==> config.mk <==
export PLATFORM = asap7
export DESIGN_NAME = hazard_ctrl
export DESIGN_NICKNAME = d
export VERILOG_FILES = /design/src/rtl/hazard_ctrl_pkg.sv /design/src/rtl/hazard_match.sv /design/src/rtl/hazard_ctrl.sv
export SDC_FILE = /design/constraint.sdc
export NUM_CORES = 1
export LEC_CHECK = 0
export BUFFER_PORTS_ARGS = -buffer_cell BUFx4_ASAP7_75t_R
export CAP_MARGIN = 20
export CORE_MARGIN = 1
export CORE_UTILIZATION = 40
export CORNER = WC
export DETAILED_ROUTE_END_ITERATION = 6
export PLACE_DENSITY = 0.7
export SETUP_SLACK_MARGIN = 40.0
export SLEW_MARGIN = 20
export SYNTH_ARGS = -nofsm -noshare
export SYNTH_HDL_FRONTEND = slang
export SYNTH_HIERARCHICAL = 1
export SYNTH_MINIMUM_KEEP_SIZE = 0
export SYNTH_SLANG_ARGS = --single-unit
==> constraint.sdc <==
# times in ps, capacitances in fF
create_clock -name clk -period 430 [get_ports clk]
set_input_delay 43 -clock clk [delete_from_list [all_inputs] [get_ports clk]]
set_output_delay 43 -clock clk [all_outputs]
set_load 5 [all_outputs]
==> src/rtl/hazard_ctrl_pkg.sv <==
// Shared encodings for the hazard scheduler: decoder hazard optypes and
// ID-stage forwarding source selects.
package hazard_ctrl_pkg;

   typedef enum logic [1:0] {
      OPT_NONE  = 2'b00,
      OPT_ALU   = 2'b01,
      OPT_LOAD  = 2'b10,
      OPT_STORE = 2'b11
   } opt_e;

   typedef enum logic [1:0] {
      FWD_RF       = 2'b00,
      FWD_EX_ALU   = 2'b01,
      FWD_MEM_ALU  = 2'b10,
      FWD_MEM_LOAD = 2'b11
   } fwd_e;

endpackage

==> src/rtl/hazard_match.sv <==
// Compares one ID source register against one pipeline stage's producer;
// only ALU writers and loads can match, and x0 never does.
module hazard_match
   import hazard_ctrl_pkg::*;
#(
   parameter int unsigned REG_AW = 5
) (
   input  logic              use_i,
   input  logic [REG_AW-1:0] addr_i,
   input  logic [REG_AW-1:0] stage_rd_i,
   input  opt_e              stage_opt_i,
   output logic              alu_hit_o,
   output logic              load_hit_o
);

   logic addr_hit;

   always_comb begin
      addr_hit   = use_i && (addr_i != '0) && (addr_i == stage_rd_i);
      alu_hit_o  = addr_hit && (stage_opt_i == OPT_ALU);
      load_hit_o = addr_hit && (stage_opt_i == OPT_LOAD);
   end

endmodule

==> src/rtl/hazard_ctrl.sv <==
// Pipeline hazard scheduler: shadows EX/MEM producers and drives operand
// forwarding, store-data forwarding, load-use stalls and branch flushes.
module hazard_ctrl
   import hazard_ctrl_pkg::*;
#(
   parameter int unsigned REG_AW = 5,
   parameter int unsigned OPT_W  = 2
) (
   input  logic              clk,
   input  logic              rst,
   input  logic [REG_AW-1:0] rs1_addr_ID,
   input  logic [REG_AW-1:0] rs2_addr_ID,
   input  logic [REG_AW-1:0] rd_ID,
   input  logic              rs1use_ID,
   input  logic              rs2use_ID,
   input  logic [OPT_W-1:0]  hazard_optype_ID,
   input  logic              branch_taken_ID,
   output logic [1:0]        forward_ctrl_A,
   output logic [1:0]        forward_ctrl_B,
   output logic              forward_ctrl_ls,
   output logic              PC_EN_IF,
   output logic              reg_FD_EN,
   output logic              reg_FD_flush,
   output logic              reg_DE_flush
);

   opt_e              ex_opt_q,  ex_opt_d,  mem_opt_q;
   logic [REG_AW-1:0] ex_rd_q,   ex_rd_d,   mem_rd_q;
   logic              ex_ls_q,   ex_ls_d,   mem_ls_q;

   opt_e id_opt;
   logic ex_alu_a, ex_ld_a, mem_alu_a, mem_ld_a;
   logic ex_alu_b, ex_ld_b, mem_alu_b, mem_ld_b;
   logic stall, ls_req;
   fwd_e fwd_a, fwd_b;

   assign id_opt = opt_e'(hazard_optype_ID);

   hazard_match #(.REG_AW(REG_AW)) u_match_a_ex (
      .use_i(rs1use_ID), .addr_i(rs1_addr_ID), .stage_rd_i(ex_rd_q),
      .stage_opt_i(ex_opt_q), .alu_hit_o(ex_alu_a), .load_hit_o(ex_ld_a)
   );
   hazard_match #(.REG_AW(REG_AW)) u_match_a_mem (
      .use_i(rs1use_ID), .addr_i(rs1_addr_ID), .stage_rd_i(mem_rd_q),
      .stage_opt_i(mem_opt_q), .alu_hit_o(mem_alu_a), .load_hit_o(mem_ld_a)
   );
   hazard_match #(.REG_AW(REG_AW)) u_match_b_ex (
      .use_i(rs2use_ID), .addr_i(rs2_addr_ID), .stage_rd_i(ex_rd_q),
      .stage_opt_i(ex_opt_q), .alu_hit_o(ex_alu_b), .load_hit_o(ex_ld_b)
   );
   hazard_match #(.REG_AW(REG_AW)) u_match_b_mem (
      .use_i(rs2use_ID), .addr_i(rs2_addr_ID), .stage_rd_i(mem_rd_q),
      .stage_opt_i(mem_opt_q), .alu_hit_o(mem_alu_b), .load_hit_o(mem_ld_b)
   );

   always_comb begin
      fwd_a = FWD_RF;
      if (ex_alu_a)       fwd_a = FWD_EX_ALU;
      else if (mem_alu_a) fwd_a = FWD_MEM_ALU;
      else if (mem_ld_a)  fwd_a = FWD_MEM_LOAD;

      fwd_b = FWD_RF;
      if (ex_alu_b)       fwd_b = FWD_EX_ALU;
      else if (mem_alu_b) fwd_b = FWD_MEM_ALU;
      else if (mem_ld_b)  fwd_b = FWD_MEM_LOAD;

      // A store whose data comes from the EX load skips the stall; the loaded
      // value is picked up two stages later when the store sits in MEM.
      ls_req = (id_opt == OPT_STORE) && ex_ld_b && !ex_ld_a;
      if (ls_req) fwd_b = FWD_RF;

      stall = !rst && (ex_ld_a || (ex_ld_b && (id_opt != OPT_STORE)));

      if (stall) begin
         ex_opt_d = OPT_NONE;
         ex_rd_d  = '0;
         ex_ls_d  = 1'b0;
      end else begin
         ex_opt_d = id_opt;
         ex_rd_d  = rd_ID;
         ex_ls_d  = ls_req;
      end
   end

   always_ff @(posedge clk) begin
      if (rst) begin
         ex_opt_q  <= OPT_NONE;
         ex_rd_q   <= '0;
         ex_ls_q   <= 1'b0;
         mem_opt_q <= OPT_NONE;
         mem_rd_q  <= '0;
         mem_ls_q  <= 1'b0;
      end else begin
         mem_opt_q <= ex_opt_q;
         mem_rd_q  <= ex_rd_q;
         mem_ls_q  <= ex_ls_q;
         ex_opt_q  <= ex_opt_d;
         ex_rd_q   <= ex_rd_d;
         ex_ls_q   <= ex_ls_d;
      end
   end

   assign forward_ctrl_A  = rst ? FWD_RF : fwd_a;
   assign forward_ctrl_B  = rst ? FWD_RF : fwd_b;
   assign forward_ctrl_ls = !rst && mem_ls_q;
   assign PC_EN_IF        = !stall;
   assign reg_FD_EN       = !stall;
   assign reg_DE_flush    = stall;
   assign reg_FD_flush    = !rst && branch_taken_ID && !stall;

endmodule

==> asap7_excerpts/config.mk <==
# From asap7/config.mk (excerpt)
# The design's config.mk overrides what is set with ?=.
export DONT_USE_CELLS          = *x1p*_ASAP7* *xp*_ASAP7*
export DONT_USE_CELLS          += SDF* ICG*
export PLACE_DENSITY ?= 0.60
export MIN_ROUTING_LAYER       ?= M2
export MIN_CLK_ROUTING_LAYER   ?= M4
export MAX_ROUTING_LAYER       ?= M7
==> asap7_excerpts/tech.lef <==
# From asap7/lef/asap7_tech_1x_201209.lef (excerpt)
LAYER M2
  TYPE ROUTING ;
  DIRECTION HORIZONTAL ;
  WIDTH 0.018 ;
  PITCH 0.045 0.036 ;
END M2
LAYER M3
  TYPE ROUTING ;
  DIRECTION VERTICAL ;
  PITCH 0.036 ;
  WIDTH 0.018 ;
END M3
LAYER M4
  TYPE ROUTING ;
  DIRECTION HORIZONTAL ;
  PITCH 0.048 ;
  WIDTH 0.024 ;
END M4
LAYER M5
  TYPE ROUTING ;
  DIRECTION VERTICAL ;
  PITCH 0.048 ;
  WIDTH 0.024 ;
END M5
LAYER M6
  TYPE ROUTING ;
  DIRECTION HORIZONTAL ;
  PITCH 0.064 ;
  WIDTH 0.032 ;
END M6
LAYER M7
  TYPE ROUTING ;
  DIRECTION VERTICAL ;
  PITCH 0.064 ;
  WIDTH 0.032 ;
  TYPE ROUTING ;
  DIRECTION VERTICAL ;
END M7
# From asap7/lef/asap7sc7p5t_28_R_1x_220121a.lef (excerpt)
SITE asap7sc7p5t
  CLASS CORE ;
  SIZE 0.054 BY 0.270 ;
END asap7sc7p5t
==> asap7_excerpts/setRC.tcl <==
# From asap7/setRC.tcl (excerpt)
# Resistance in kohm and capacitance in fF, per um of wire. Final timing uses extracted values instead.
set_layer_rc -layer M2 -resistance 4.62311E-02 -capacitance 1.84542E-01
set_layer_rc -layer M3 -resistance 3.63251E-02 -capacitance 1.53955E-01
set_layer_rc -layer M4 -resistance 2.03083E-02 -capacitance 1.89434E-01
set_layer_rc -layer M5 -resistance 1.93005E-02 -capacitance 1.71593E-01
set_layer_rc -layer M6 -resistance 1.18619E-02 -capacitance 1.76146E-01
set_layer_rc -layer M7 -resistance 1.25311E-02 -capacitance 1.47030E-01
set_wire_rc -signal -resistance 3.23151E-02 -capacitance 1.73323E-01
set_wire_rc -clock -resistance 5.13971E-02 -capacitance 1.44549E-01
==> asap7_excerpts/cells.lib <==
/* Parts of the Liberty data used for synthesis and timing (excerpt, values as in the source). It
   holds, for a selection of cell families, the type with the most instances after synthesis of the
   first run. Some cells of the worst setup path after synthesis of the first run are included.
   Delay tables are given for some arcs of that path. Where several tables fit an arc's edges, the
   slowest sets its delay; tables that set no delay on this path are left out. Further tables are
   examples, with their first few index points only. Units and nominal conditions, the same in each
   file, are given once. Other cells, attributes and tables are omitted. */
/* asap7/lib/NLDM/asap7sc7p5t_INVBUF_RVT_SS_nldm_220122.lib.gz */
library (asap7sc7p5t_INVBUF_RVT_SS_nldm_211120) {
  delay_model : table_lookup;
  capacitive_load_unit (1,ff);
  leakage_power_unit : "1pW";
  time_unit : "1ps";
  voltage_unit : "1V";
  input_threshold_pct_fall : 50;
  input_threshold_pct_rise : 50;
  nom_temperature : 100;
  nom_voltage : 0.63;
  output_threshold_pct_fall : 50;
  output_threshold_pct_rise : 50;
  slew_lower_threshold_pct_fall : 10;
  slew_lower_threshold_pct_rise : 10;
  slew_upper_threshold_pct_fall : 90;
  slew_upper_threshold_pct_rise : 90;
  operating_conditions (PVT_0P63V_100C) {
    process : 1;
    temperature : 100;
    voltage : 0.63;
  }
  cell (INVx1_ASAP7_75t_R) {
    area : 0.04374;
    leakage_power () {
      value : 707.158;
    }
    pin (Y) {
      direction : output;
      function : "!A";
    }
    pin (A) {
      direction : input;
      capacitance : 0.578766;
    }
  }
}
/* asap7/lib/NLDM/asap7sc7p5t_OA_RVT_SS_nldm_211120.lib.gz */
library (asap7sc7p5t_OA_RVT_SS_nldm_211120) {
  lu_table_template (delay_template_7x7_x1) {
    variable_1 : input_net_transition;
    variable_2 : total_output_net_capacitance;
  }
  cell (OA211x2_ASAP7_75t_R) {
    area : 0.11664;
    pin (Y) {
      direction : output;
      function : "(A1 * B * C) + (A2 * B * C)";
      timing () {
        related_pin : "C";
        timing_sense : positive_unate;
        timing_type : combinational;
        when : "(A1 * A2 * B)";
        cell_fall (delay_template_7x7_x1) {
          index_1 ("5, 10, 20, 40, 80, 160, 320");
          index_2 ("1.44, 2.88, 5.76, 11.52, 23.04, 46.08, 92.16");
          values ( \
            "55.3076, 61.622, 71.4805, 87.7391, 116.997, 173.55, 285.534", \
            "56.8892, 63.1709, 73.0247, 89.2667, 118.586, 175.052, 287.016", \
            "60.2558, 66.5479, 76.3532, 92.6877, 122.004, 178.452, 290.452", \
            "67.6786, 73.9354, 83.786, 100.105, 129.462, 185.945, 297.911", \
            "82.7357, 88.9136, 98.7675, 115.105, 144.441, 200.895, 312.886", \
            "109.168, 115.834, 126.065, 142.508, 171.878, 228.248, 340.224", \
            "146.833, 154.321, 165.662, 183.218, 213.314, 269.73, 381.673" \
          );
        }
      }
    }
    pin (A1) {
      direction : input;
      capacitance : 0.452518;
    }
    pin (A2) {
      direction : input;
      capacitance : 0.481403;
    }
    pin (B) {
      direction : input;
      capacitance : 0.364942;
    }
    pin (C) {
      direction : input;
      capacitance : 0.375156;
    }
  }
}
/* asap7/lib/NLDM/asap7sc7p5t_SEQ_RVT_SS_nldm_220123.lib */
library (asap7sc7p5t_SEQ_RVT_SS_nldm_220123) {
  power_lut_template (passive_power_template_7x1) {
    variable_1 : input_transition_time;
  }
  cell (DFFHQNx1_ASAP7_75t_R) {
    area : 0.2916;
    leakage_power () {
      value : 3148.24;
    }
    pin (QN) {
      direction : output;
      function : "IQN";
    }
    pin (CLK) {
      direction : input;
      capacitance : 0.446638;
      internal_power () {
        when : "(!D * !QN)";
        fall_power (passive_power_template_7x1) {
          index_1 ("5, 10, 20");
          values ( \
            "0.451302, 0.449199, 0.445102" \
          );
        }
      }
    }
    pin (D) {
      direction : input;
      capacitance : 0.524726;
    }
    ff (IQN,IQNN) {
      clocked_on : "CLK";
      next_state : "!D";
    }
  }
}
/* asap7/lib/NLDM/asap7sc7p5t_SIMPLE_RVT_SS_nldm_211120.lib.gz */
library (asap7sc7p5t_SIMPLE_RVT_SS_nldm_211120) {
  lu_table_template (delay_template_7x7_x1) {
    variable_1 : input_net_transition;
    variable_2 : total_output_net_capacitance;
  }
  cell (AND2x2_ASAP7_75t_R) {
    area : 0.08748;
    leakage_power () {
      value : 2258.46;
    }
    pin (Y) {
      direction : output;
      function : "(A * B)";
    }
    pin (A) {
      direction : input;
      capacitance : 0.447496;
    }
    pin (B) {
      direction : input;
      capacitance : 0.490388;
    }
  }
  cell (AND3x1_ASAP7_75t_R) {
    area : 0.08748;
    pin (Y) {
      direction : output;
      function : "(A * B * C)";
      timing () {
        related_pin : "C";
        timing_sense : positive_unate;
        timing_type : combinational;
        cell_rise (delay_template_7x7_x1) {
          index_1 ("5, 10, 20, 40, 80, 160, 320");
          index_2 ("0.72, 1.44, 2.88, 5.76, 11.52, 23.04, 46.08");
          values ( \
            "34.1671, 40.0659, 50.325, 69.287, 106.292, 179.949, 327.05", \
            "35.3801, 41.2775, 51.5243, 70.4893, 107.495, 181.143, 328.236", \
            "37.4584, 43.3285, 53.571, 72.5493, 109.565, 183.218, 330.315", \
            "41.2338, 47.1267, 57.3482, 76.3289, 113.352, 187.009, 334.128", \
            "47.3412, 53.3992, 63.8947, 83.0765, 120.132, 193.68, 340.797", \
            "56.6691, 63.0106, 73.7099, 93.0475, 130.483, 204.179, 351.303", \
            "70.0145, 76.8904, 88.2058, 107.824, 145.312, 219.354, 366.719" \
          );
        }
      }
    }
    pin (A) {
      direction : input;
      capacitance : 0.548668;
    }
    pin (B) {
      direction : input;
      capacitance : 0.511133;
    }
    pin (C) {
      direction : input;
      capacitance : 0.510343;
    }
  }
  cell (NOR2x1_ASAP7_75t_R) {
    area : 0.08748;
    leakage_power () {
      value : 1352.53;
    }
    pin (Y) {
      direction : output;
      function : "(!A * !B)";
    }
    pin (A) {
      direction : input;
      capacitance : 0.940205;
    }
    pin (B) {
      direction : input;
      capacitance : 0.955654;
    }
  }
  cell (XOR2x2_ASAP7_75t_R) {
    area : 0.16038;
    pin (Y) {
      direction : output;
      function : "(A * !B) + (!A * B)";
      timing () {
        related_pin : "B";
        timing_sense : negative_unate;
        timing_type : combinational;
        when : "A";
        cell_fall (delay_template_7x7_x1) {
          index_1 ("5, 10, 20, 40, 80, 160, 320");
          index_2 ("1.44, 2.88, 5.76, 11.52, 23.04, 46.08, 92.16");
          values ( \
            "39.3774, 43.9025, 51.6614, 65.996, 94.0405, 149.886, 261.396", \
            "40.7506, 45.2724, 53.0292, 67.3679, 95.4124, 151.252, 262.77", \
            "43.2562, 47.7853, 55.5513, 69.8737, 97.9215, 153.763, 265.254", \
            "47.7712, 52.3028, 60.0589, 74.4023, 102.441, 158.285, 269.786", \
            "54.2349, 58.7731, 66.5365, 80.9101, 108.95, 164.77, 276.275", \
            "63.1354, 67.7019, 75.5035, 89.8817, 117.929, 173.751, 285.269", \
            "74.762, 79.3953, 87.266, 101.691, 129.743, 185.655, 297.104" \
          );
        }
      }
    }
    pin (A) {
      direction : input;
      capacitance : 0.847255;
    }
    pin (B) {
      direction : input;
      capacitance : 0.901156;
    }
  }
}
Word level (Yosys, flattened, before mapping)
Cells that the tools add are included.
{"block": "op_classes", "n_eq_ne": 10, "mux": 9, "n_reduce_logical": 28}
{"cell": "$logic_and A1 B1 Y1", "n": 21}
{"cell": "$eq A5 B5 Y1", "n": 4}
{"cell": "$mux W2", "n": 9}
{"cell": "$reduce_bool A5 Y1", "n": 2}
{"cell": "$eq A2 B2 Y1 const B", "n": 3}
{"cell": "$eq A2 B1 Y1 const B", "n": 2}
{"cell": "$logic_not A1 Y1", "n": 3}
{"cell": "$ne A2 B2 Y1 const B", "n": 1}
{"cell": "$reduce_or A2 Y1", "n": 1}
{"cell": "$logic_or A1 B1 Y1", "n": 1}
{"block": "word_totals", "reg_bits": 16, "input_bits": 22, "output_inout_bits": 9, "elab_cells": 53}

Longest topological paths before layout
Gate-level depths: netlist of the first run.
{"block": "logic_depth", "depth_word": 9, "ltp_mapped": 9, "depth_no_buf": 8}

Hierarchy
Netlist of the first run, hierarchy kept.
{"mod": "hazard_ctrl", "instances": 1, "cells_each": 71, "area_per_inst_um2": 8.821, "seq_area_each_um2": 4.666}
{"mod": "hazard_match", "instances": 4, "cells_each": 16, "area_per_inst_um2": 1.560, "seq_area_each_um2": 0.000}

Worst setup path after synthesis of the first run
No wires, ideal clock.
{"block": "synth_path", "path_type": "register to output", "start": "register ex_rd_q[2]", "end": "output port forward_ctrl_B[1]", "arrival_time_ps": 438.4, "required_ps": 387.0, "slack_ps": -51.4, "path_stages_with_launch": 10, "n_path_buf": 1, "path_cell_list": "DFFHQNx1 > INVx1 > XOR2x2 > AOI221x1 > AND5x1 > AND3x2 > AND3x1 > AOI21x1 > OA211x2 > BUFx6f"}
{"block": "synth_via", "elab_chain_cells": 7, "word_cells_on_any_way": 13, "cone_classes": "2 x eq/ne; 3 x mux; 8 x reduce/logical"}
{"item": "start: declaration", "line": "hazard_ctrl.sv:28", "text": "logic [REG_AW-1:0] ex_rd_q, ex_rd_d, mem_rd_q;"}
{"item": "start signal: assignment", "line": "hazard_ctrl.sv:98", "text": "ex_rd_q <= ex_rd_d;"}
{"item": "$eq A5 B5 Y1", "line": "hazard_match.sv:19", "text": "addr_hit = use_i && (addr_i != '0) && (addr_i == stage_rd_i);"}
{"item": "$logic_and A1 B1 Y1", "line": "hazard_match.sv:19"}
{"item": "$logic_and A1 B1 Y1", "line": "hazard_match.sv:21", "text": "load_hit_o = addr_hit && (stage_opt_i == OPT_LOAD);"}
{"item": "named net ex_ld_b", "line": "hazard_ctrl.sv:33", "text": "logic ex_alu_b, ex_ld_b, mem_alu_b, mem_ld_b;"}
{"item": "$logic_and A1 B1 Y1 (2 in series)", "line": "hazard_ctrl.sv:69", "text": "ls_req = (id_opt == OPT_STORE) && ex_ld_b && !ex_ld_a;"}
{"item": "$mux W2", "line": "hazard_ctrl.sv:70", "text": "if (ls_req) fwd_b = FWD_RF;"}
{"item": "$mux W2", "line": "hazard_ctrl.sv:104", "text": "assign forward_ctrl_B = rst ? FWD_RF : fwd_b;"}
{"item": "end: declaration", "line": "hazard_ctrl.sv:19", "text": "output logic [1:0] forward_ctrl_B,"}
The timed path passes the listed nets, and every way through them passes these cells.

Final worst setup path of the first run
Ends and elaborated chain as after synthesis.

Cells and area after synthesis of the first run, for the excerpt's cell types
{"cell": "INVx1", "n": 44, "total_area_um2": 1.925}
{"cell": "DFFHQNx1", "n": 16, "total_area_um2": 4.666}
{"cell": "AND2x2", "n": 10, "total_area_um2": 0.875}
{"cell": "NOR2x1", "n": 10, "total_area_um2": 0.875}
{"cell": "XOR2x2", "n": 4, "total_area_um2": 0.642}
{"cell": "OA211x2", "n": 2, "total_area_um2": 0.233}
{"cell": "AND3x1", "n": 2, "total_area_um2": 0.175}
{"cell": "types not in the excerpt (14)", "n": 47, "total_area_um2": 5.672}
{"cell": "all cells", "n": 135, "total_area_um2": 15.061}

Worst setup path after synthesis of the first run, arc by arc
No wires, ideal clock.
{"block": "synth_launch", "path_type": "register to output", "launch_clk_at_ps": 0.0}
{"cell": "DFFHQNx1", "pins": "CLK->QN", "edges": "rise->fall", "in_slew_ps": 0.0, "fanout": 2, "output_load_fF": 1.52, "arc_delay_ps": 76.2}
{"cell": "INVx1", "pins": "A->Y", "edges": "fall->rise", "in_slew_ps": 40.9, "fanout": 2, "output_load_fF": 1.80, "arc_delay_ps": 29.6}
{"cell": "XOR2x2", "pins": "B->Y", "edges": "rise->fall", "in_slew_ps": 36.1, "fanout": 1, "output_load_fF": 0.81, "arc_delay_ps": 44.9}
{"cell": "AOI221x1", "pins": "C->Y", "edges": "fall->rise", "in_slew_ps": 15.7, "fanout": 1, "output_load_fF": 0.47, "arc_delay_ps": 19.0}
{"cell": "AND5x1", "pins": "E->Y", "edges": "rise->rise", "in_slew_ps": 27.6, "fanout": 2, "output_load_fF": 1.08, "arc_delay_ps": 65.4}
{"cell": "AND3x2", "pins": "C->Y", "edges": "rise->rise", "in_slew_ps": 30.4, "fanout": 3, "output_load_fF": 2.29, "arc_delay_ps": 50.7}
{"cell": "AND3x1", "pins": "C->Y", "edges": "rise->rise", "in_slew_ps": 29.0, "fanout": 2, "output_load_fF": 1.40, "arc_delay_ps": 44.7}
{"cell": "AOI21x1", "pins": "A2->Y", "edges": "rise->fall", "in_slew_ps": 29.4, "fanout": 2, "output_load_fF": 0.81, "arc_delay_ps": 17.0}
{"cell": "OA211x2", "pins": "C->Y", "edges": "fall->fall", "in_slew_ps": 19.6, "fanout": 1, "output_load_fF": 1.12, "arc_delay_ps": 58.7}
{"cell": "BUFx6f", "pins": "A->Y", "edges": "fall->fall", "in_slew_ps": 22.9, "fanout": 1, "output_load_fF": 5.00, "arc_delay_ps": 32.3}
{"block": "synth_path_end", "arrival_time_ps": 438.4, "required_ps": 387.0, "slack_ps": -51.4}

==> results.md, run 1 <==
- Nets: 207
- Critical Path End Type: output pin
- First-pass GRT wire length: 481 um
- Clock sinks: 16
- Pwr per Cell Area: 3543 nW/um^2
- MaxCap Viol Count: 0
- DR pass1 iterations: 2
- Crit Path Max Fanout: 2
- Leakage: between 200 and 300 nW
- Drt drc: 0
- Vias in the first global route: between 1,000 and 1,500
- Area Growth Syn to Fin: 41.63%
- Final Non-Filler Cells: roughly 230
- Synthesized net count: 157
- CP cell instances: INVx1, XOR2x2, AOI221x1, AND5x1, AND3x2, AND3x1, AOI21x1, OA211x2, BUFx6f
- Failing checks: negative setup slack
- Fillers: 221
- Relative slew slack: 80.75%
- GP Congestion: between 0.5 and 0.6
- Share of cells above drive strength 1: 49.46%
- Setup violators final: 15
- Placed insts: approximately 220
- Syn Area/Cell: roughly 0.11 um^2
- Root Driver: BUFx2
- Worst-Skew Late Latency: 63 ps
- Post-Route WL: 275 um
- # port buffers: 30
- Ports: 31
- Fmax: 1821 MHz
- Number of antenna-violating nets in the routed design: 0
- Netlist cell types: 21
- CP peak stage delay: slightly below 90 ps
- Via density: between 5 and 6
- Total power: approximately 0.000076 W
- Crit path DAT: slightly above 500 ps
- GR Overflow Total: 0
- Die Area: 66.19 um^2
- Via Count: 1,160
- Crit share post-route: 127.7%
- RSZ-0062 raised after global routing: true
- Max IR drop VDD: 1.048 mV
- All-layer global routing usage: 5.563%
- Area of the mapped netlist: roughly 15 um^2
- Setup ws final: -119.2 ps
- Largest net degree at the start of global routing: 15
- Kind of critical path: register to output pin
- Setup Skew: ~4.6 ps
- WL/cell: about 1.2 um
- Top cells by area, synth: DFFHQNx1 31%, INVx1 13%, AND2x2 5.8%
- Worst path slowest cell: DFFHQNx1
- Width of the die: 8.136 um
- Hold WC Path Type: input port to register
- CTS tree: done
- Num CTS Buffers: 3
- Post-synth top area share: between 30% and 40%
- Req. time, crit path: 387 ps
- Synth Register Bits: 16
- Worst hold slack: between 15 and 20 ps
- Die Ht: 8.136 um
- 1st-iter DRT viols: 16
- Dpl ws: -56.31 ps
- Final min period: 549.2 ps
- Synth Instances: 135
- Leading area contributor after synthesis: DFFHQNx1
- # rows: 22
- Status: finished, violations left
- Hold Violations, Final: 0
- Slew Limit Fails: 0
- H-tree depth: 1
- Initial core utilization: 41.55%
- DP HPWL: roughly 250 um
- Worst-margin pin slew: 61.60 ps
- Ant diodes: 0
- Core Area: 36.25 um^2
- Register area share after synthesis: around 31%
- Yosys warns: 36
- Clk slew on worst S/H paths: ~42 ps
- CP Launch Type: register
- Worst-case clock buffer depth: 2
[registers in the layout (all words and copies together) (netlist names)]
register   cells
ex_ls_q        1
mem_rd_q       5
ex_rd_q        5
ex_opt_q       2
mem_ls_q       1
mem_opt_q      2
[what timing repair did]
item,in CTS,in global routing
pin swaps,4,1
hold endpoints to repair,0,0
endpoints found under the setup margin,16,16
gates resized for setup,16,1
setup buffers,0,1
hold buffers,0,0
[critical path: cells and delay by family (launching register included)]
| kind | cells | cell delay, ps |
|---|---|---|
| compound gates | 3 | 98 |
| xor+xnor | 1 | 46 |
| buf+inv | 2 | 59 |
| flops | 1 | 87 |
| simple gates | 3 | 152 |
[kinds of logic (layout without fill, tap and decap cells)]
| group | Yosys count | after routing | synth area share (%) |
|---|---|---|---|
| compound gates | 23 | 23 | 19.75 |
| simple gates | 40 | 40 | 25.56 |
| xor+xnor | 8 | 8 | 8.519 |
| buf+inv | 48 | 97 | 15.20 |
| flops | 16 | 16 | 30.98 |
[metrics by stage]
stage / utilization, % / cell area [um^2] / TNS [ps]
2_1_floorplan: - / 15.32 / -52.15
3_3_place_gp: 56.56 / 20.50 / -199.0
3_5_place_dp: 56.56 / 20.50 / -285.7
4_1_cts: 58.61 / 21.24 / -823.4
5_1_grt: 58.85 / 21.33 / -1226
6_report: 58.85 / 21.33 / -972.8
[Yosys cell counts]
| library cell | instances |
|---|---|
| AOI211x1 | 1 |
| AND3x2 | 8 |
| XOR2x2 | 4 |
| AND5x1 | 4 |
| BUFx2 | 3 |
| DFFHQNx1 | 16 |
| NOR2x1 | 10 |
| AND2x2 | 10 |
| AO21x1 | 6 |
| AOI21x1 | 2 |
| AOI22x1 | 4 |
| NAND2x1 | 1 |
| OR4x2 | 4 |
| INVx1 | 44 |
| XNOR2x2 | 4 |
| AND3x1 | 2 |
| OR2x2 | 1 |
| BUFx6f | 1 |
| AOI221x1 | 4 |
| OA21x2 | 4 |
| OA211x2 | 2 |
[metal layers]
layer / wire length [um] / share of wire [%] / track usage (%) / vias to the layer above
M5: 13 / 4.7 / 2.599 / 0
M3: 144 / 52 / 12.42 / 37
M7: 0 / 0 / 0 / -
M2: 102 / 37 / 10.14 / 582
M4: 15 / 5.5 / 1.796 / 19
M6: 0 / 0 / 0 / 0
M1: - / - / - / 522
[worst paths after layout]
check                   from  slack (ps)           endpoint  depth (start not counted)
hold / removal      rd_ID[3]          17         ex_rd_q[3]                          2
setup / recovery  ex_rd_q[2]        -119  forward_ctrl_B[1]                          9
setup reg to reg  ex_rd_q[2]         -30        ex_opt_q[1]                         10
hold reg to reg      ex_ls_q          75           mem_ls_q                          1
[power breakdown]
group / switching [W] / internal, W / total, W
combinational: 0.00000864 / 0.0000113 / 0.0000202
clock: 0.0000102 / 0.00000888 / 0.0000191
sequential: 0.000000648 / 0.0000356 / 0.0000363
total: 0.0000195 / 0.0000558 / 0.0000756
[final cells by class]
cell class | count | area, um^2 | share of cell area (%)
multi-input cells | 71 | 8.325 | 39.03
repair buffers | 49 | 4.768 | 22.35
flip-flops and latches | 16 | 4.666 | 21.87
inverters | 44 | 1.954 | 9.159
well taps | 44 | 1.283 | 6.015
clock buffers | 4 | 0.3353 | 1.572
[cells in the final DEF (no fill, tap or decap)]
master    count
BUFx6f        6
AOI211x1      1
OR4x2         4
INVx3         1
AO21x1        6
BUFx4        24
AND3x2        7
AND2x2        8
AOI21x1       2
AND3x4        1
AND5x1        4
NAND2x1       1
OA211x2       2
BUFx2        18
BUFx4f        1
AND3x1        2
OA21x2        4
OR2x2         1
DFFHQNx1     16
AOI22x1       4
AOI221x1      4
AND2x4        2
NOR2x1       10
XNOR2x2       4
INVx1        43
XOR2x2        4
BUFx3         4
No activity file was read; power rests on OpenSTA's default activity.
==> run 2: changes to the inputs <==
--- a/config.mk
+++ b/config.mk
@@ -10,6 +10,7 @@
 export CORE_MARGIN = 1
 export CORE_UTILIZATION = 40
 export CORNER = WC
+export CTS_BUF_LIST = BUFx8_ASAP7_75t_R
 export DETAILED_ROUTE_END_ITERATION = 6
 export PLACE_DENSITY = 0.7
 export SETUP_SLACK_MARGIN = 40.0
==> results.md, run 2 (synthesized netlist as in run 1, its figures left out) <==
- Status: finished, violations left
- Failing checks: negative setup slack
- Relative slew slack: 80.76%
- # port buffers: 30
- Nets: 207
- GR Overflow Total: 0
- Worst-Skew Late Latency: 61 ps
- Placed insts: between 200 and 250
- Worst-case clock buffer depth: 2
- Post-route cell area: ~22 um^2
- All-layer global routing usage: under 10%
- Area Growth Syn to Fin: 44.05%
- Core Area: ~36 um^2
- Crit Path Max Fanout: 2
- Largest regs: ex_rd_q (5), mem_rd_q (5)
- Die Ht: 8.136 um
- CP cell instances: INVx1, XOR2x2, AOI221x1, AND5x1, AND3x2, AND3x1, AOI21x1, OA211x2, BUFx6f
- Critical Path End Type: output pin
- Clock sinks: 16
- CP top delay family: simple AND/OR/NAND/NOR gates
- Final Non-Filler Cells: 228
- Kind of critical path: register to output pin
- Ports: 31
- Leakage: 292.5 nW
- DP HPWL: 251.4 um
- Post-Route WL: 274 um
- Num CTS Buffers: 3
- CP peak stage delay: 79 ps
- Share of cells above drive strength 1: 49.46%
- Initial core utilization: 41.55%
- Fmax: around 1900 MHz
- Setup Skew: 1.684 ps
- Largest net degree at the start of global routing: 15
- Most frequent cells in the layout: 43 x INVx1, 24 x BUFx4, 16 x DFFHQNx1
- Via density: 5.092
- Total power: 0.00009205 W
- DP Area: a little over 20 um^2
- M3 usage: roughly 12%
- Setup violators final: 15
- Root Driver: BUFx8
- Final min period: 539.5 ps
- Pwr per Cell Area: ~4200 nW/um^2
- Slew Limit Fails: 0
- Max IR drop VDD: 1.740 mV
- WL/cell: about 1.2 um
- Crit path DAT: slightly below 500 ps
- Clk slew on worst S/H paths: slightly below 20 ps
- Most common cell after layout, fill and taps aside: INVx1
- Via Count: 1,161
- DR pass1 iterations: 2
- CTS tree: done
- Grt M2 use: 10.26%
- CP Launch Type: register
- # rows: 22
- Width of the die: 8.136 um
- H-tree depth: 1
- First-pass GRT wire length: 483 um
- Die Area: 66.19 um^2
- 1st-iter DRT viols: 15
- Crit share post-route: 125.5%
- RSZ-0062 raised after global routing: true
- Routed length on M2: 104 um
- Setup ws final: -109.5 ps
- Vias in the first global route: 1,208
- Gr busiest metal: M3
- MaxCap Viol Count: 0
- Worst hold slack: 25.46 ps
- Hold WC Path Type: input port to register
- Drt drc: 0
- Hold Violations, Final: 0
- Buf+Inv Stages, Crit Path: 2
- Number of antenna-violating nets in the routed design: 0
- Length of routed M3 wiring: 140 um
- M4 WL post-DR: 14 um
- GP Congestion: 0.5083
- Ant diodes: 0
- Worst path slowest cell: DFFHQNx1
- Worst-margin pin slew: 61.55 ps
- M4 Use GR: 1.672%
- Req. time, crit path: approximately 390 ps
- Final Util: 59.86%
-- run 2: cell types whose count changed in the layout (fill, tap and decap cells not counted) --
cell and change:
BUFx4f -1, BUFx8 +4, BUFx2 -3
-- run 2: metrics by stage --
step | setup TNS [ps] | worst slack [ps]
after floorplan | -52.15 | -39.93
after global placement | -199.0 | -46.40
after detailed placement | -285.7 | -56.31
after CTS | -714.9 | -111.1
after global routing | -1088 | -125.2
final | -875.2 | -109.5
-- run 2: path summary, 6_finish.rpt --
kind | from | end | slack, ps | cells after the start
setup / recovery | ex_rd_q[2] | forward_ctrl_B[1] | -110 | 9
hold / removal | rd_ID[4] | ex_rd_q[4] | 25 | 2
setup reg to reg | ex_rd_q[2] | ex_opt_q[0] | -26 | 10
hold reg to reg | ex_ls_q | mem_ls_q | 76 | 1
-- run 2: final cells by class --
cell class	count	area (um^2)
Fill cell	222	14.55
Multi-Input combinational cell	71	8.325
Timing Repair Buffer	49	4.768
Sequential cell	16	4.666
Inverter	44	1.954
Tap cell	44	1.283
Clock buffer	4	0.6998
-- run 2: worst register-to-register path: cells and delay by family, from the launching register on --
family	cells	stage delay (ps)
AOI/OAI and AO/OA	2	56
xor gates and xnor gates	1	46
buffers and inverters	4	132
DFF	1	79
and+or+nand+nor	3	139
-- run 2: power by group --
group	total, W	leakage [nW]	switching [W]	internal, W
Clock	0.0000352	13.2	0.0000106	0.0000246
Combinational	0.0000202	235	0.00000864	0.0000113
Sequential	0.0000367	44.1	0.000000654	0.0000360
-- run 2: what timing repair did --
item,4_1_cts,5_1_grt
hold endpoints to repair,0,0
resized for setup,15,2
setup buffers,0,1
endpoints found under the setup margin,16,16
pin swaps,4,1
hold buffers,0,0
-- run 2: layer usage --
metal / share of wire, % / up-vias
M2: 38 / 581
M6: 0 / 0
M1: - / 522
M3: 51 / 38
M4: 5.1 / 20
M7: 0 / -
M5: 5.1 / 0
==> run 3: changes to the inputs <==
--- a/config.mk
+++ b/config.mk
@@ -17,6 +17,4 @@
 export SLEW_MARGIN = 20
 export SYNTH_ARGS = -nofsm -noshare
 export SYNTH_HDL_FRONTEND = slang
-export SYNTH_HIERARCHICAL = 1
-export SYNTH_MINIMUM_KEEP_SIZE = 0
 export SYNTH_SLANG_ARGS = --single-unit
==> results.md, run 3 <==
- Largest net degree at the start of global routing: 17
- DP HPWL: 236.3 um
- Post-synth top area share: approximately 31%
- Via density: 5.708
- Worst-margin pin slew: about 80 ps
- Top cells by area, synth: DFFHQNx1 31%, XNOR2x2 17%, NOR2x1 7.6%
- First-pass GRT wire length: between 400 and 500 um
- CP cell instances: XNOR2x2, OR5x1, BUFx3, OA31x2, AND3x2, BUFx6f
- Via Count: about 1,100
- # port buffers: 30
- Status: finished, violations left
- Crit path DAT: 449 ps
- Worst-Skew Late Latency: between 60 and 70 ps
- Buf+Inv Stages, Crit Path: 2
- Post-Route WL: between 200 and 300 um
- Clk slew on worst S/H paths: 20 ps
- Worst-case clock buffer depth: 2
- GR Overflow Total: 0
- Leakage: 277.1 nW
- CTS tree: done
- Synth async-reset ratio: 0%
- Max IR drop VDD: about 1.7 mV
- Width of the die: 8.115 um
- Area of the mapped netlist: 14.96 um^2
- WL/cell: 1.472 um
- Share of cells above drive strength 1: 56.95%
- Failing checks: negative setup slack
- Worst hold slack: 18.42 ps
- Fmax: just over 2000 MHz
- Netlist cell types: 24
- Die Area: between 60 and 70 um^2
- Crit Path Max Fanout: 5
- Kind of critical path: register to output pin
- Synthesized net count: 130
- CP Launch Type: register
- Num CTS Buffers: 3
- Most frequent cells in the layout: 23 x BUFx4, 16 x XNOR2x2, 16 x DFFHQNx1
- Root Driver: BUFx8
- Slew Limit Fails: 0
- DR pass1 iterations: 2
- Most common cell after layout, fill and taps aside: BUFx4
- Area Growth Syn to Fin: 40.06%
- # rows: 22
- Register area share after synthesis: 31.19%
- Yosys warns: 1
- Number of antenna-violating nets in the routed design: 0
- Ports: 31
- 1st-iter DRT viols: 9
- Final min period: 492.3 ps
- H-tree depth: 1
- Hold Violations, Final: 0
- Dpl ws: -6.061 ps
- Initial core utilization: 41.64%
- Drt drc: 0
- Vias in the first global route: 1,161
- Core Area: 35.93 um^2
- Top cells by count, synth: 16 x DFFHQNx1, 16 x XNOR2x2, 13 x NOR2x1
- GP Congestion: 0.4669
- Relative slew slack: about 75%
- Most used DFF post-synth: DFFHQNx1
- Setup violators final: 8
- Worst path slowest cell: DFFHQNx1
- Synth Register Bits: 16
- Setup ws final: -62.31 ps
- Setup Skew: 1.732 ps
- Die Ht: slightly above 8 um
- Synth Instances: around 110
- Leading area contributor after synthesis: DFFHQNx1
- MaxCap Viol Count: 0
- Ant diodes: 0
- CP top delay family: simple AND/OR/NAND/NOR gates
- Crit share post-route: 114.5%
- Clock sinks: 16
- Syn Area/Cell: between 0.1 and 0.15 um^2
- Critical Path End Type: output pin
- Pwr per Cell Area: ~4500 nW/um^2
- CP peak stage delay: 92 ps
- Hold WC Path Type: input port to register
- All-layer global routing usage: ~5.7%
- Nets: 174
- Total power: 0.00009432 W
- Largest regs: ex_rd_q (5), mem_rd_q (5)
- RSZ-0062 raised after global routing: true
- Req. time, crit path: 387 ps
run 3: changes by cell type after synthesis, moves of 5 or more:
cell	change
AO21x1	-6
INVx1	-38
OR5x1	+7
XNOR2x1	+5
AND2x2	-7
XNOR2x2	+12
run 3: kinds of logic (layout without fill, tap and decap cells):
family | Yosys count | after routing | share of synthesized area, %
flip-flops | 16 | 16 | 31.19
buffers and inverters | 15 | 58 | 7.115
XOR/XNOR | 21 | 21 | 23.00
AO/OA/AOI/OAI | 10 | 10 | 8.869
AND/OR/NAND/NOR | 46 | 46 | 29.82
run 3: final cells by class:
class	instances	area (um^2)
Clock buffer	4	0.6998
Sequential cell	16	4.666
Timing Repair Buffer	48	4.811
Multi-Input combinational cell	77	9.229
Inverter	6	0.2624
Tap cell	44	1.283
Fill cell	179	14.97
run 3: worst paths after layout:
kind              start           end  slack (ps)  depth (start not counted)
max          ex_rd_q[3]  reg_FD_flush         -62                          6
min            rd_ID[4]    ex_rd_q[4]          18                          2
max reg2reg  ex_rd_q[3]   ex_opt_q[1]          10                          6
min reg2reg     ex_ls_q      mem_ls_q          73                          1
run 3: power breakdown:
group | internal [W] | switching, W
sequential | 0.0000359 | 0.00000119
clock | 0.0000246 | 0.0000120
combinational | 0.0000126 | 0.00000776
total | 0.0000731 | 0.0000209
run 3: what timing repair did:
action	in CTS	in global routing
hold endpoints to repair	0	0
setup buffers	7	1
pin swaps	8	4
endpoints found under the setup margin	15	15
hold buffers	0	0
resized for setup	16	3
run 3: worst reg2reg max path: stages (launching register included):
cell and delay, ps:
DFFHQNx1 93, BUFx3 41, XNOR2x1 29, OR5x1 84, OR4x2 77, BUFx3 38, OA211x2 55
run 3: stage by stage:
stage	utilization (%)	instances	setup TNS, ps	instance area (um^2)
finish	58.32	195	-419.9	20.95
global route	58.32	195	-496.2	20.95
CTS	57.95	194	-416.2	20.82
detailed placement	53.57	183	-12.45	19.25
global placement	53.57	183	-0.5370	19.25
floorplan	-	108	-12.18	15.12
run 3: routing by layer:
metal	track usage, %	wire [um]	share of wire, %
M3	10.96	133	46
M7	0	0	0
M5	3.080	18	6.3
M2	11.29	105	37
M6	0	0	0
M4	2.871	30	10
